$ cat config.mk
export PLATFORM = ihp-sg13g2
export DESIGN_NAME = reg_scoreboard
export DESIGN_NICKNAME = d
export VERILOG_FILES = /design/src/rtl/reg_scoreboard.sv
export SDC_FILE = /design/constraint.sdc
export NUM_CORES = 1
export LEC_CHECK = 0
export BUFFER_PORTS_ARGS = -buffer_cell sg13g2_buf_2
export CELL_PAD_IN_SITES_DETAIL_PLACEMENT = 1
export CELL_PAD_IN_SITES_GLOBAL_PLACEMENT = 1
export CORE_AREA = 25 25 227 230
export CTS_BUF_LIST = sg13g2_buf_16
export DETAILED_ROUTE_END_ITERATION = 12
export DIE_AREA = 0 0 252 255
export PLACE_DENSITY_LB_ADDON = 0.1
export REMOVE_ABC_BUFFERS = 1
export SYNTH_ARGS = -nofsm -noshare
export SYNTH_HDL_FRONTEND = slang
export SYNTH_SLANG_ARGS = --single-unit
$ cat constraint.sdc
create_clock -name clk -period 6.2 [get_ports clk]
set_input_delay 0.62 -clock clk [delete_from_list [all_inputs] [get_ports clk]]
set_output_delay 0.62 -clock clk [all_outputs]
set_load 0.005 [all_outputs]
$ cat src/rtl/reg_scoreboard.sv
// Register scoreboard: per-register pending-write counters that gate instruction
// issue on RAW hazards and on counter saturation, with same-cycle writeback bypass.
module reg_scoreboard #(
  parameter int NREGS = 32,
  parameter int CNTW  = 2
) (
  input  logic        clk,
  input  logic        rst_n,
  input  logic        issue_valid,
  input  logic [4:0]  issue_rs1,
  input  logic [4:0]  issue_rs2,
  input  logic        issue_uses_rs1,
  input  logic        issue_uses_rs2,
  input  logic        issue_RegWrite,
  input  logic [4:0]  issue_rd,
  input  logic        wb_valid,
  input  logic [4:0]  wb_rd,
  input  logic        flush,
  output logic        issue_ready,
  output logic [31:0] busy_mask,
  output logic [6:0]  outstanding,
  output logic        err_underflow
);

  localparam logic [CNTW-1:0] CNT_MAX = '1;
  localparam logic [CNTW-1:0] CNT_ONE = CNTW'(1);

  logic [CNTW-1:0] w_cnt      [32];
  logic [CNTW-1:0] w_cnt_next [32];
  logic            w_haz1;
  logic            w_haz2;
  logic            w_sat;
  logic            w_inc;
  logic            w_wb;
  logic            w_same_rd;
  logic            w_underflow;
  logic [6:0]      w_sum;
  logic [6:0]      r_outstanding;
  logic            r_err;

  // A pending write that retires this cycle is forwarded by the register file,
  // so a single outstanding write on the source is not a hazard.
  assign w_haz1 = issue_uses_rs1 && (issue_rs1 != 5'd0) && (w_cnt[issue_rs1] != '0) &&
                  !(wb_valid && (wb_rd == issue_rs1) && (w_cnt[issue_rs1] == CNT_ONE));
  assign w_haz2 = issue_uses_rs2 && (issue_rs2 != 5'd0) && (w_cnt[issue_rs2] != '0) &&
                  !(wb_valid && (wb_rd == issue_rs2) && (w_cnt[issue_rs2] == CNT_ONE));
  assign w_sat  = issue_RegWrite && (issue_rd != 5'd0) && (w_cnt[issue_rd] == CNT_MAX) &&
                  !(wb_valid && (wb_rd == issue_rd));

  assign issue_ready = !flush && !w_haz1 && !w_haz2 && !w_sat;

  assign w_inc       = issue_valid && issue_ready && issue_RegWrite && (issue_rd != 5'd0);
  assign w_wb        = wb_valid && (wb_rd != 5'd0);
  assign w_same_rd   = w_inc && w_wb && (issue_rd == wb_rd);
  assign w_underflow = w_wb && (w_cnt[wb_rd] == '0) && !flush;

  always_comb begin
    for (int i = 0; i < 32; i++) begin
      w_cnt_next[i] = w_cnt[i];
      if (flush) begin
        w_cnt_next[i] = '0;
      end else if ((i > 0) && (i < NREGS) && !w_same_rd) begin
        if (w_inc && (issue_rd == 5'(i))) begin
          w_cnt_next[i] = w_cnt[i] + CNT_ONE;
        end else if (w_wb && (wb_rd == 5'(i)) && (w_cnt[i] != '0)) begin
          w_cnt_next[i] = w_cnt[i] - CNT_ONE;
        end
      end
    end
  end

  always_comb begin
    w_sum = 7'd0;
    for (int i = 0; i < 32; i++) begin
      w_sum = w_sum + 7'(w_cnt_next[i]);
    end
  end

  genvar gi;
  for (gi = 0; gi < 32; gi++) begin : g_reg
    if ((gi > 0) && (gi < NREGS)) begin : g_cnt
      logic [CNTW-1:0] r_cnt;
      always_ff @(posedge clk or negedge rst_n) begin
        if (!rst_n) begin
          r_cnt <= '0;
        end else begin
          r_cnt <= w_cnt_next[gi];
        end
      end
      assign w_cnt[gi] = r_cnt;
    end else begin : g_zero
      assign w_cnt[gi] = '0;
    end
    assign busy_mask[gi] = (w_cnt[gi] != '0);
  end

  always_ff @(posedge clk or negedge rst_n) begin
    if (!rst_n) begin
      r_outstanding <= 7'd0;
      r_err         <= 1'b0;
    end else begin
      r_outstanding <= w_sum;
      r_err         <= r_err | w_underflow;
    end
  end

  assign outstanding   = r_outstanding;
  assign err_underflow = r_err;

endmodule

# Word level (Yosys, flattened, before mapping)
# Cells that the tools add are included.
[totals]
reg_bits = 70
latchBits = 0
ram_bits = 0
romBits = 0
input_bits = 28
output_inout_bits = 41
elab_cells = 502
n_memories = 0
[op_classes]
n_addsub = 92
n_mul = 0
div = 0
order_cmp = 4
n_eq_ne = 69
shifts = 0
n_mux = 136
bitwise_logic = 5
reduce_logical = 163
[op_table]
columns = ["cell", "count"]
rows = [
  ["$mux 2", 132],
  ["$add 7x2->7", 25],
  ["$eq 5x5->1 const B", 32],
  ["$logic_and 1x1->1", 118],
  ["$eq 5x4->1 const B", 16],
  ["$reduce_bool 2->1", 33],
  ["$add 2x1->2 const B", 31],
  ["$sub 2x1->2 const B", 31],
  ["$bmux 2 s5", 4],
  ["$eq 5x3->1 const B", 8],
  ["$ge 6x6->1 const B", 4],
  ["$not 5->6", 4],
  ["$eq 5x2->1 const B", 4],
  ["$eq 5x5->1", 4],
  ["$reduce_bool 5->1", 4],
  ["$eq 5x1->1 const B", 2],
  ["$add 6x2->7", 1],
  ["$logic_not 1->1", 7],
  ["$add 5x2->6", 1],
  ["$add 4x2->5", 1],
  ["$add 3x2->4", 1],
  ["$eq 2x1->1 const B", 2],
  ["$add 2x2->3", 1],
  ["$eq 2x2->1 const B", 1],
  ["other kinds (2)", 2],
]

# Depth between registers and ports, before layout
# Gate-level depths: netlist of the first run.
[depth]
depth_word = 49
mapped_depth = 37
ltp_nobuf = 26

# Worst setup path after synthesis of the first run
# No wires, ideal clock.
[synth_path]
path_type = "input to register"
start = "input issue_rd[0]"
end = "register r_outstanding[6], in the netlist outstanding[6]"
setup_time_ns = 0.124
arrival_time_ns = 4.521
required_ns = 6.076
setup_slack_ns = 1.554
cell_stages = 36
path_buffers = 12
path_cell_list = "buf_8 buf_4 buf_4 mux4_1 a22oi_1 nand2_1 a221oi_1 nand3_1 buf_2 buf_8 buf_8 or2_1 a221oi_1 buf_1 xor2_1 xnor2_1 mux2_1 xnor2_1 xnor2_1 buf_1 xnor2_1 xnor2_1 buf_2 xnor2_1 mux2_1 buf_2 nor2b_1 mux2_1 buf_2 and2_1 o21ai_1 a221oi_1 and2_1 buf_8 a221oi_1 o21ai_1"
[synth_between]
elab_chain_len = 46
elab_cells_between_ends = 205
classes_between = "30 x add/sub; 34 x eq/ne; 96 x mux; 1 x bitwise; 44 x reduce/logical"
[synth_rtl]
columns = ["item", "line_no", "rtl"]
rows = [
  ["from (decl)", "15", "input logic [4:0] issue_rd,"],
  ["$not 5->6 (implied by the code)", "47", "assign w_sat = issue_RegWrite && (issue_rd != 5'd0) && (w_cnt[issue_rd] == CNT_MAX) &&"],
  ["$bmux 2 s5", "47", ""],
  ["$mux 2 (implied by the code) (2 in series)", "47", ""],
  ["$eq 2x2->1", "47", ""],
  ["$logic_and 1x1->1 (2 in series)", "47", ""],
  ["$logic_not 1->1", "50", "assign issue_ready = !flush && !w_haz1 && !w_haz2 && !w_sat;"],
  ["$logic_and 1x1->1", "50", ""],
  ["$logic_and 1x1->1 (3 in series)", "52", "assign w_inc = issue_valid && issue_ready && issue_RegWrite && (issue_rd != 5'd0);"],
  ["[4 not listed]", "--", ""],
  ["$add 2x2->3", "75", "w_sum = w_sum + 7'(w_cnt_next[i]);"],
  ["$add 3x2->4", "75", ""],
  ["$add 4x2->5", "75", ""],
  ["$add 5x2->6", "75", ""],
  ["$add 6x2->7", "75", ""],
  ["$add 7x2->7 (24 in series)", "75", ""],
  ["$add 7x2->7 (*)", "75", ""],
  ["net w_sum[6]", "37", "logic [6:0] w_sum;"],
  ["to (signal assigned)", "102", "r_outstanding <= w_sum;"],
  ["to (decl)", "38", "logic [6:0] r_outstanding;"],
]
# Mark *: on every way through the listed nets, which the timed path passes. The rest lies on a longest branch. The select of a mux whose other input is x is not followed.

# Final worst setup path of the first run
[layout_path]
start = "input issue_rs2[2]"
end = "register r_outstanding[5], in the netlist outstanding[5]"
[layout_between]
elab_chain_len = 48
elab_cells_between_ends = 176
classes_between = "30 x add/sub; 2 x eq/ne; 96 x mux; 1 x bitwise; 47 x reduce/logical"
[layout_rtl]
columns = ["item", "line_no", "rtl"]
rows = [
  ["from (decl)", "11", "input logic [4:0] issue_rs2,"],
  ["$not 5->6 (implied by the code)", "45, 46", ""],
  ["$bmux 2 s5", "45, 46", ""],
  ["$mux 2 (implied by the code) (2 in series)", "45, 46", ""],
  ["$eq 2x1->1", "46", "!(wb_valid && (wb_rd == issue_rs2) && (w_cnt[issue_rs2] == CNT_ONE));"],
  ["$logic_and 1x1->1", "46", ""],
  ["$logic_not 1->1", "46", ""],
  ["$logic_and 1x1->1 (*)", "45", "assign w_haz2 = issue_uses_rs2 && (issue_rs2 != 5'd0) && (w_cnt[issue_rs2] != '0) &&"],
  ["$logic_not 1->1 (*)", "50", ""],
  ["[9 not listed]", "--", ""],
  ["$add 2x2->3", "75", ""],
  ["$add 3x2->4", "75", ""],
  ["$add 4x2->5", "75", ""],
  ["$add 5x2->6", "75", ""],
  ["$add 6x2->7", "75", ""],
  ["$add 7x2->7 (24 in series)", "75", ""],
  ["$add 7x2->7 (*)", "75", ""],
  ["net w_sum[5]", "37", ""],
]
# Marked as above.

==> summary.txt, run 1 <==
Routing
  – Highest metal layer used by the detailed router: Metal5
  – Number of iterations in the first detailed-routing pass: 4
  – Number of nets with antenna violations after detailed routing: 0
  – DRC viols: 0
  – Detailed-route wire length: 63800 um
  – Metal4 layer wire length in the routed design: 4310 um
  – Per-cell routed wire length: 39.6 um
  – Via total after detailed routing: 12068
  – WL Metal2: 29900 um
  – Via density per instance: 7.50
  – WL Metal3: 29300 um
  – Initial drt markers: 1108

Flow run
  – Reported max-cap violation count: 0

Synth
  – Post-synthesis share of cell area spent on xor and xnor gates: 8.50%
  – Multiplexer share of the synthesized area: 11.5%
  – Synth warnings: 1
  – Basic-gate share of the synthesized area counting and, or, nand and nor cells: 28.8%
  – Area of the mapped netlist: 20200 um2
  – Average size of a mapped cell: 12.5 um2
  – Combinational family with the most area after synthesis: simple AND/OR/NAND/NOR gates
  – Compound-cell area share of the yosys netlist: 19.0%
  – Seq/Total Area, Yosys: 17.0%
  – Synthesized instance count: 1612
  – Synthesized flop and latch total: 70
  – Number of different library cells in the post-synthesis netlist: 38

STA
  – Unrepaired setup endpoints after global routing: false
  – Setup skew after layout: 15.5 ps
  – Maximum operating frequency: 0.173 GHz
  – Number of setup violations in the final report: 0
  – Number of max-fanout violations in the final report: 1
  – Sum of negative setup slack: 0 ps
  – Max-slew violation total from the final report: 0
  – Transition time at the pin with the least slew margin: 590 ps
  – Min Clock Period, post-route: 5780 ps
  – Slew HR: 76.5%
  – Number of hold violations in the final report: 0
  – Final worst-path cycle share: 93.3%

Setup path
  – Top cell by count, worst path: sg13g2_xnor2_1
  – Worst Path Required: 6310 ps
  – Arr. time, crit path: 5890 ps
  – Critical path peak fanout: 8
  – Critical path's largest stage delay: 390 ps
  – Crit path kind: in -> reg
  – Max stage delay cell, worst path: sg13g2_a221oi_1
  – Kind of end point of the critical path: flop
  – Startpoint Class: input port

Global routing
  – First-pass GRT wire length: 92400 um
  – Global routing usage summed across all routing layers: 12.7%
  – Via count of the first global-routing pass: 11846
  – Pin count of the biggest net entering global routing: 17
  – Congestion Overflow GR: 0
  – Initial antenna violation count: 0

Placement
  – IO buf count: 67
  – Final HPWL from detailed placement: 52800 um
  – Last weighted congestion value of the routability-driven placer: 0.602

Power and ir drop
  – Fraction of power spent switching nets: 21.8%
  – Cell Int Power: 1090 uW
  – Power density over cell area: 69.4 nW/um2
  – Reported net switching power: 304 uW
  – Part of the total power dissipated in combinational logic: 14.0%
  – Maximum vdd drop: 0.00195 V
  – Standby leakage power: 1.18 uW
  – Clock power frac: 41.8%
  – Part of the total power dissipated in sequential elements: 44.3%

Clock network
  – Clock-pin slew on the worst setup and hold paths: 30 ps
  – Resized cells post-CTS: 0
  – CTS tree: built
  – Clk root buf: sg13g2_buf_16
  – H-tree depth: 4
  – Sinks on Clock Net: 70
  – Post-CTS setup buffer count: 0
  – Clock Path Buffers: 2
  – Clk Latency, worst-skew pair: 220 ps
  – Cts-stage hold buffer count: 0
  – Clock buffer count from CTS: 17

Die
  – # IOs: 69
  – Number of core rows: 53
  – Die H: 255 um
  – Well-Tap Cells: 0
  – Die ar.: 64300 um2
  – Core Footprint: 40300 um2
  – Width of the die: 252 um
  – Effective utilization at floorplan: 50.0%

Cells and area
  – Share of the core filled with cells: 49.8%
  – Most common cell after layout, fill and taps aside: sg13g2_buf_1
  – Nets: 1630
  – N_diodes: 0
  – Share of final-layout standard cells stronger than drive strength 1: 7.27%
  – Most frequent cells in the layout: sg13g2_buf_1 (142), sg13g2_o21ai_1 (137), sg13g2_nand2_1 (135)
  – Area growth from synthesis to layout: -0.378%

Min path
  – Tightest Hold Check Type: reg -> reg

Run status
  – Violated checks: max-fanout violations
  – Result of the run: complete, but fails checks
[sequential cells by signal, summed over array words and instances (netlist names)]
register and count:
g.g_cnt.r_cnt 62, err_underflow 1, outstanding 7
[layer usage]
layer | vias to the layer above | global-route usage (%)
Metal5 | - | 0.101
Metal1 | 5606 | -
Metal3 | 551 | 20.7
Metal4 | 26 | 0.614
Metal2 | 5885 | 30.4
[Yosys cell counts, drive strengths merged]
cell,n,share of area [%]
a221oi,50,3.6
o21ai,137,6.2
nand2,136,4.9
nand3,78,3.5
nor2,134,5.0
and3,15,0.95
a21oi,114,5.2
nor2b,29,1.3
or4,4,0.29
or2,55,2.5
and4,9,0.65
nand3b,10,0.63
inv,69,1.9
xor2,32,2.3
nand2b,24,1.1
mux2,37,3.3
mux4,43,8.1
buf,253,13
and2,44,2.0
xnor2,86,6.2
nor4,19,1.2
tielo,1,0.036
a22oi,33,1.8
nand4,26,1.4
a21o,36,2.3
or3,18,1.1
dfrbpq,70,17
nor3,50,2.3
[worst max-delay path: cells and delay by family]
family | cells | cell delay [ps]
and+or+nand+nor | 6 | 1040
AOI/OAI and AO/OA | 11 | 1980
buffers and inverters | 6 | 890
xor gates and xnor gates | 8 | 1350
[power groups by stage]
stage | Clock, uW | Combinational (uW) | Sequential (uW)
6_report | 583 | 195 | 617
5_1_grt | 608 | 205 | 617
4_1_cts | 587 | 189 | 617
3_5_place_dp | 0 | 188 | 622
3_3_place_gp | 0 | 186 | 622
2_1_floorplan | 0 | 93.5 | 622
[area by class of cell]
type / count / area, um2
inverter: 69 / 377
multi-input combinational: 1219 / 13700
sequential: 70 / 3430
clock inverter: 10 / 54.4
timing repair buffer: 224 / 1770
tie: 1 / 7.26
fill: 3024 / 20200
clock buffer: 17 / 771
[kinds of logic after synthesis]
| family | after synthesis |
|---|---|
| AO/OA/AOI/OAI | 370 |
| other | 1 |
| multiplexers | 80 |
| flip-flops | 70 |
| XOR/XNOR | 118 |
| buffers and inverters | 322 |
| AND/OR/NAND/NOR | 651 |
[stage by stage]
stage / setup slack, ps / hold slack (ps) / area (um2) / std cells / total power (uW)
4_1_cts: 397 / 328 / 20000 / 1601 / 1390
3_3_place_gp: 308 / 315 / 19200 / 1574 / 809
2_1_floorplan: 340 / 295 / 17500 / 1359 / 715
5_1_grt: 23.6 / 351 / 20100 / 1610 / 1430
3_5_place_dp: 171 / 319 / 19200 / 1574 / 810
6_report: 418 / 326 / 20100 / 1610 / 1390
[worst paths after layout]
path                                           from                        to  slack (ps)  depth (start not counted)
max                                    issue_rs2[2]            outstanding[5]         420                         31
min                                   err_underflow             err_underflow         330                          1
max reg2reg                g_reg[25].g_cnt.r_cnt[0]            outstanding[5]         870                         28
min reg2reg                           err_underflow             err_underflow         330                          1
max in group asynchronous                     rst_n   g_reg[7].g_cnt.r_cnt[0]        4300                          6
min in group asynchronous                     rst_n  g_reg[18].g_cnt.r_cnt[1]         640                          1
No activity file was read; power rests on OpenSTA's default activity.
==> run 2: changes to the inputs <==
==> config.mk (replaced) <==
export PLATFORM = ihp-sg13g2
export DESIGN_NAME = reg_scoreboard
export DESIGN_NICKNAME = d
export VERILOG_FILES = /design/src/rtl/reg_scoreboard.sv
export SDC_FILE = /design/constraint.sdc
export NUM_CORES = 1
export LEC_CHECK = 0
export BUFFER_PORTS_ARGS = -buffer_cell sg13g2_buf_2
export CORE_AREA = 25 25 203 206
export CTS_BUF_LIST = sg13g2_buf_16
export DETAILED_ROUTE_END_ITERATION = 12
export DIE_AREA = 0 0 228 231
export PLACE_DENSITY = 0.83
export REMOVE_ABC_BUFFERS = 1
export SYNTH_ARGS = -nofsm -noshare
export SYNTH_HDL_FRONTEND = slang
export SYNTH_SLANG_ARGS = --single-unit
==> run 2 against run 1 <==
Against the previous run:
- the flow still finishes with violations (max-fanout violations)
- flip-flop and latch count unchanged
- combinational power down 3%
- clock power down 1%
- critical path depth unchanged
- via count up 3.3%
- die area down 18%
- cell count down 1.1%
- non-clock buffer count down 18
- critical endpoint is now outstanding[6]
==> summary.txt, run 2 (synthesis results as in run 1) <==
Run status
  – Result of the run: complete, but fails checks (unchanged)
  – Violated checks: max-fanout violations (unchanged)

Flow run
  – Reported max-cap violation count: 0 (unchanged)

STA
  – Slew HR: 76.3% (was 76.5%)
  – Transition time at the pin with the least slew margin: 594 ps (was 590 ps)
  – Final WS setup: 295 ps (was 418 ps)
  – Unrepaired setup endpoints after global routing: false (unchanged)
  – Maximum operating frequency: 0.169 GHz (was 0.173 GHz)
  – Number of max-fanout violations in the final report: 1 (unchanged)
  – Sum of negative setup slack: 0 ps (unchanged)
  – Number of setup violations in the final report: 0 (unchanged)
  – Worst hold-check slack: 330 ps (was 326 ps)
  – Final worst-path cycle share: 95.2% (was 93.3%)
  – Max-slew violation total from the final report: 0 (unchanged)
  – Number of hold violations in the final report: 0 (unchanged)
  – Setup skew after layout: 10.7 ps (was 15.5 ps)
  – Min Clock Period, post-route: 5910 ps (was 5780 ps)

Global routing
  – Pin count of the biggest net entering global routing: 17 (unchanged)
  – Via count of the first global-routing pass: 11331 (was 11846)
  – Initial antenna violation count: 0 (unchanged)
  – First-pass GRT wire length: 81200 um (was 92400 um)
  – Global routing usage summed across all routing layers: 13.4% (was 12.7%)
  – Congestion Overflow GR: 0 (unchanged)

Power and ir drop
  – Clock power frac: 41.6% (was 41.8%)
  – Maximum vdd drop: 0.00282 V (was 0.00195 V)
  – Reported net switching power: 293 uW (was 304 uW)
  – Standby leakage power: 0.822 uW (was 1.18 uW)
  – Part of the total power dissipated in combinational logic: 13.8% (was 14.0%)
  – Part of the total power dissipated in sequential elements: 44.7% (was 44.3%)
  – Power density over cell area: 69.3 nW/um2 (was 69.4 nW/um2)
  – Cell Int Power: 1090 uW (about the same)
  – Fraction of power spent switching nets: 21.2% (was 21.8%)

Setup path
  – Top cell by count, worst path: sg13g2_xnor2_1 (unchanged)
  – Critical path peak fanout: 8 (unchanged)
  – Critical path's largest stage delay: 290 ps (was 390 ps)
  – Crit path kind: in -> reg (unchanged)
  – Arr. time, crit path: 5990 ps (was 5890 ps)
  – Startpoint Class: input port (unchanged)
  – Max stage delay cell, worst path: sg13g2_buf_1 (was sg13g2_a221oi_1)
  – Kind of end point of the critical path: flop (unchanged)
  – Worst Path Required: 6290 ps (was 6310 ps)

Min path
  – Tightest Hold Check Type: reg -> reg (unchanged)

Die
  – Die H: 231 um (was 255 um)
  – Effective utilization at floorplan: 64.0% (was 50.0%)
  – Width of the die: 228 um (was 252 um)
  – # IOs: 69 (unchanged)
  – Core Footprint: 31500 um2 (was 40300 um2)
  – Die ar.: 52700 um2 (was 64300 um2)
  – Well-Tap Cells: 0 (unchanged)
  – Number of core rows: 47 (was 53)

Cells and area
  – Largest register by flop count: g.g_cnt.r_cnt (unchanged)
  – Most frequent cells in the layout: sg13g2_o21ai_1 (137), sg13g2_nand2_1 (135), sg13g2_buf_1 (135) (was sg13g2_buf_1 (142), sg13g2_o21ai_1 (137), sg13g2_nand2_1 (135))
  – Most common cell after layout, fill and taps aside: sg13g2_o21ai_1 (was sg13g2_buf_1)
  – Share of final-layout standard cells stronger than drive strength 1: 6.66% (was 7.27%)
  – N_diodes: 0 (unchanged)
  – Nets: 1612 (was 1630)
  – Area growth from synthesis to layout: -1.13% (was -0.378%)
  – Fillers: 1671 (was 3024)
  – Number of flip-flops under the largest register name: 62 (unchanged)

Clock network
  – H-tree depth: 4 (unchanged)
  – Clock buffer count from CTS: 17 (unchanged)
  – Clk Latency, worst-skew pair: 220 ps (about the same)
  – Sinks on Clock Net: 70 (unchanged)
  – Cts-stage hold buffer count: 0 (unchanged)
  – Clock-pin slew on the worst setup and hold paths: 30 ps (about the same)
  – CTS tree: built (unchanged)
  – Post-CTS setup buffer count: 0 (unchanged)
  – Resized cells post-CTS: 0 (unchanged)
  – Clock Path Buffers: 2 (unchanged)
  – Clk root buf: sg13g2_buf_16 (unchanged)

Routing
  – Per-cell routed wire length: 34.4 um (was 39.6 um)
  – DRC viols: 0 (unchanged)
  – Via total after detailed routing: 12465 (was 12068)
  – Via density per instance: 7.83 (was 7.50)
  – Initial drt markers: 1641 (was 1108)
  – Detailed-route wire length: 54700 um (was 63800 um)
  – Number of nets with antenna violations after detailed routing: 0 (unchanged)
  – Number of iterations in the first detailed-routing pass: 5 (was 4)

Placement
  – Final HPWL from detailed placement: 43800 um (was 52800 um)
  – IO buf count: 67 (unchanged)
  – Dpl ws: 201 ps (was 171 ps)
  – Last weighted congestion value of the routability-driven placer: 0.612 (was 0.602)
run 2: cell count changes in the layout (fill, tap and decap cells not counted):
cell / previous run / this run
sg13g2_buf_1: 142 / 135
sg13g2_buf_2: 82 / 71
run 2: area by class of cell:
cell class	instances	area (um2)	share of cell area, %
clock buffers	17	771	3.87
clock inverters	10	54.4	0.273
inverters	69	377	1.89
multi-input cells	1219	13700	68.6
flip-flops and latches	70	3430	17.2
tie cells	1	7.26	0.0364
repair buffers	206	1620	8.15
run 2: power by group through the flow:
stage | clock [uW] | combinational (uW) | sequential (uW)
finish | 575 | 190 | 617
global route | 595 | 199 | 617
CTS | 574 | 182 | 617
detailed placement | 0 | 181 | 622
global placement | 0 | 178 | 622
floorplan | 0 | 93.5 | 622
run 2: final timing paths:
path                                     startpoint                        to  slack [ps]  depth (start not counted)
setup / recovery                       issue_rs2[2]            outstanding[6]         290                         31
hold / removal                        err_underflow             err_underflow         330                          1
setup reg to reg           g_reg[23].g_cnt.r_cnt[1]            outstanding[6]         870                         29
hold reg to reg                       err_underflow             err_underflow         330                          1
max in group asynchronous                     rst_n  g_reg[30].g_cnt.r_cnt[0]        4380                          5
min in group asynchronous                     rst_n  g_reg[11].g_cnt.r_cnt[0]         670                          1
run 2: per-stage QoR:
step | util, % | total power (uW) | cell area, um2 | instances
finish | 63.3 | 1380 | 19900 | 1592
global route | 63.3 | 1410 | 19900 | 1592
CTS | 63.2 | 1370 | 19900 | 1586
detailed placement | 60.6 | 803 | 19100 | 1559
global placement | 60.6 | 800 | 19100 | 1559
floorplan | - | 715 | 17500 | 1359
run 2: critical path: cells and delay by family:
| family | cells | cell delay, ps |
|---|---|---|
| AOI/OAI and AO/OA | 7 | 940 |
| buffers and inverters | 6 | 1170 |
| muxes | 5 | 1070 |
| xor gates and xnor gates | 7 | 1320 |
| and+or+nand+nor | 6 | 860 |
run 2: metal layers:
| layer | share of wire, % | GRT usage, % | routed length [um] |
|---|---|---|---|
| Metal5 | 1.7 | 0.299 | 944 |
| Metal4 | 14 | 2.07 | 7850 |
| Metal3 | 43 | 20.8 | 23500 |
| Metal2 | 41 | 31.5 | 22500 |
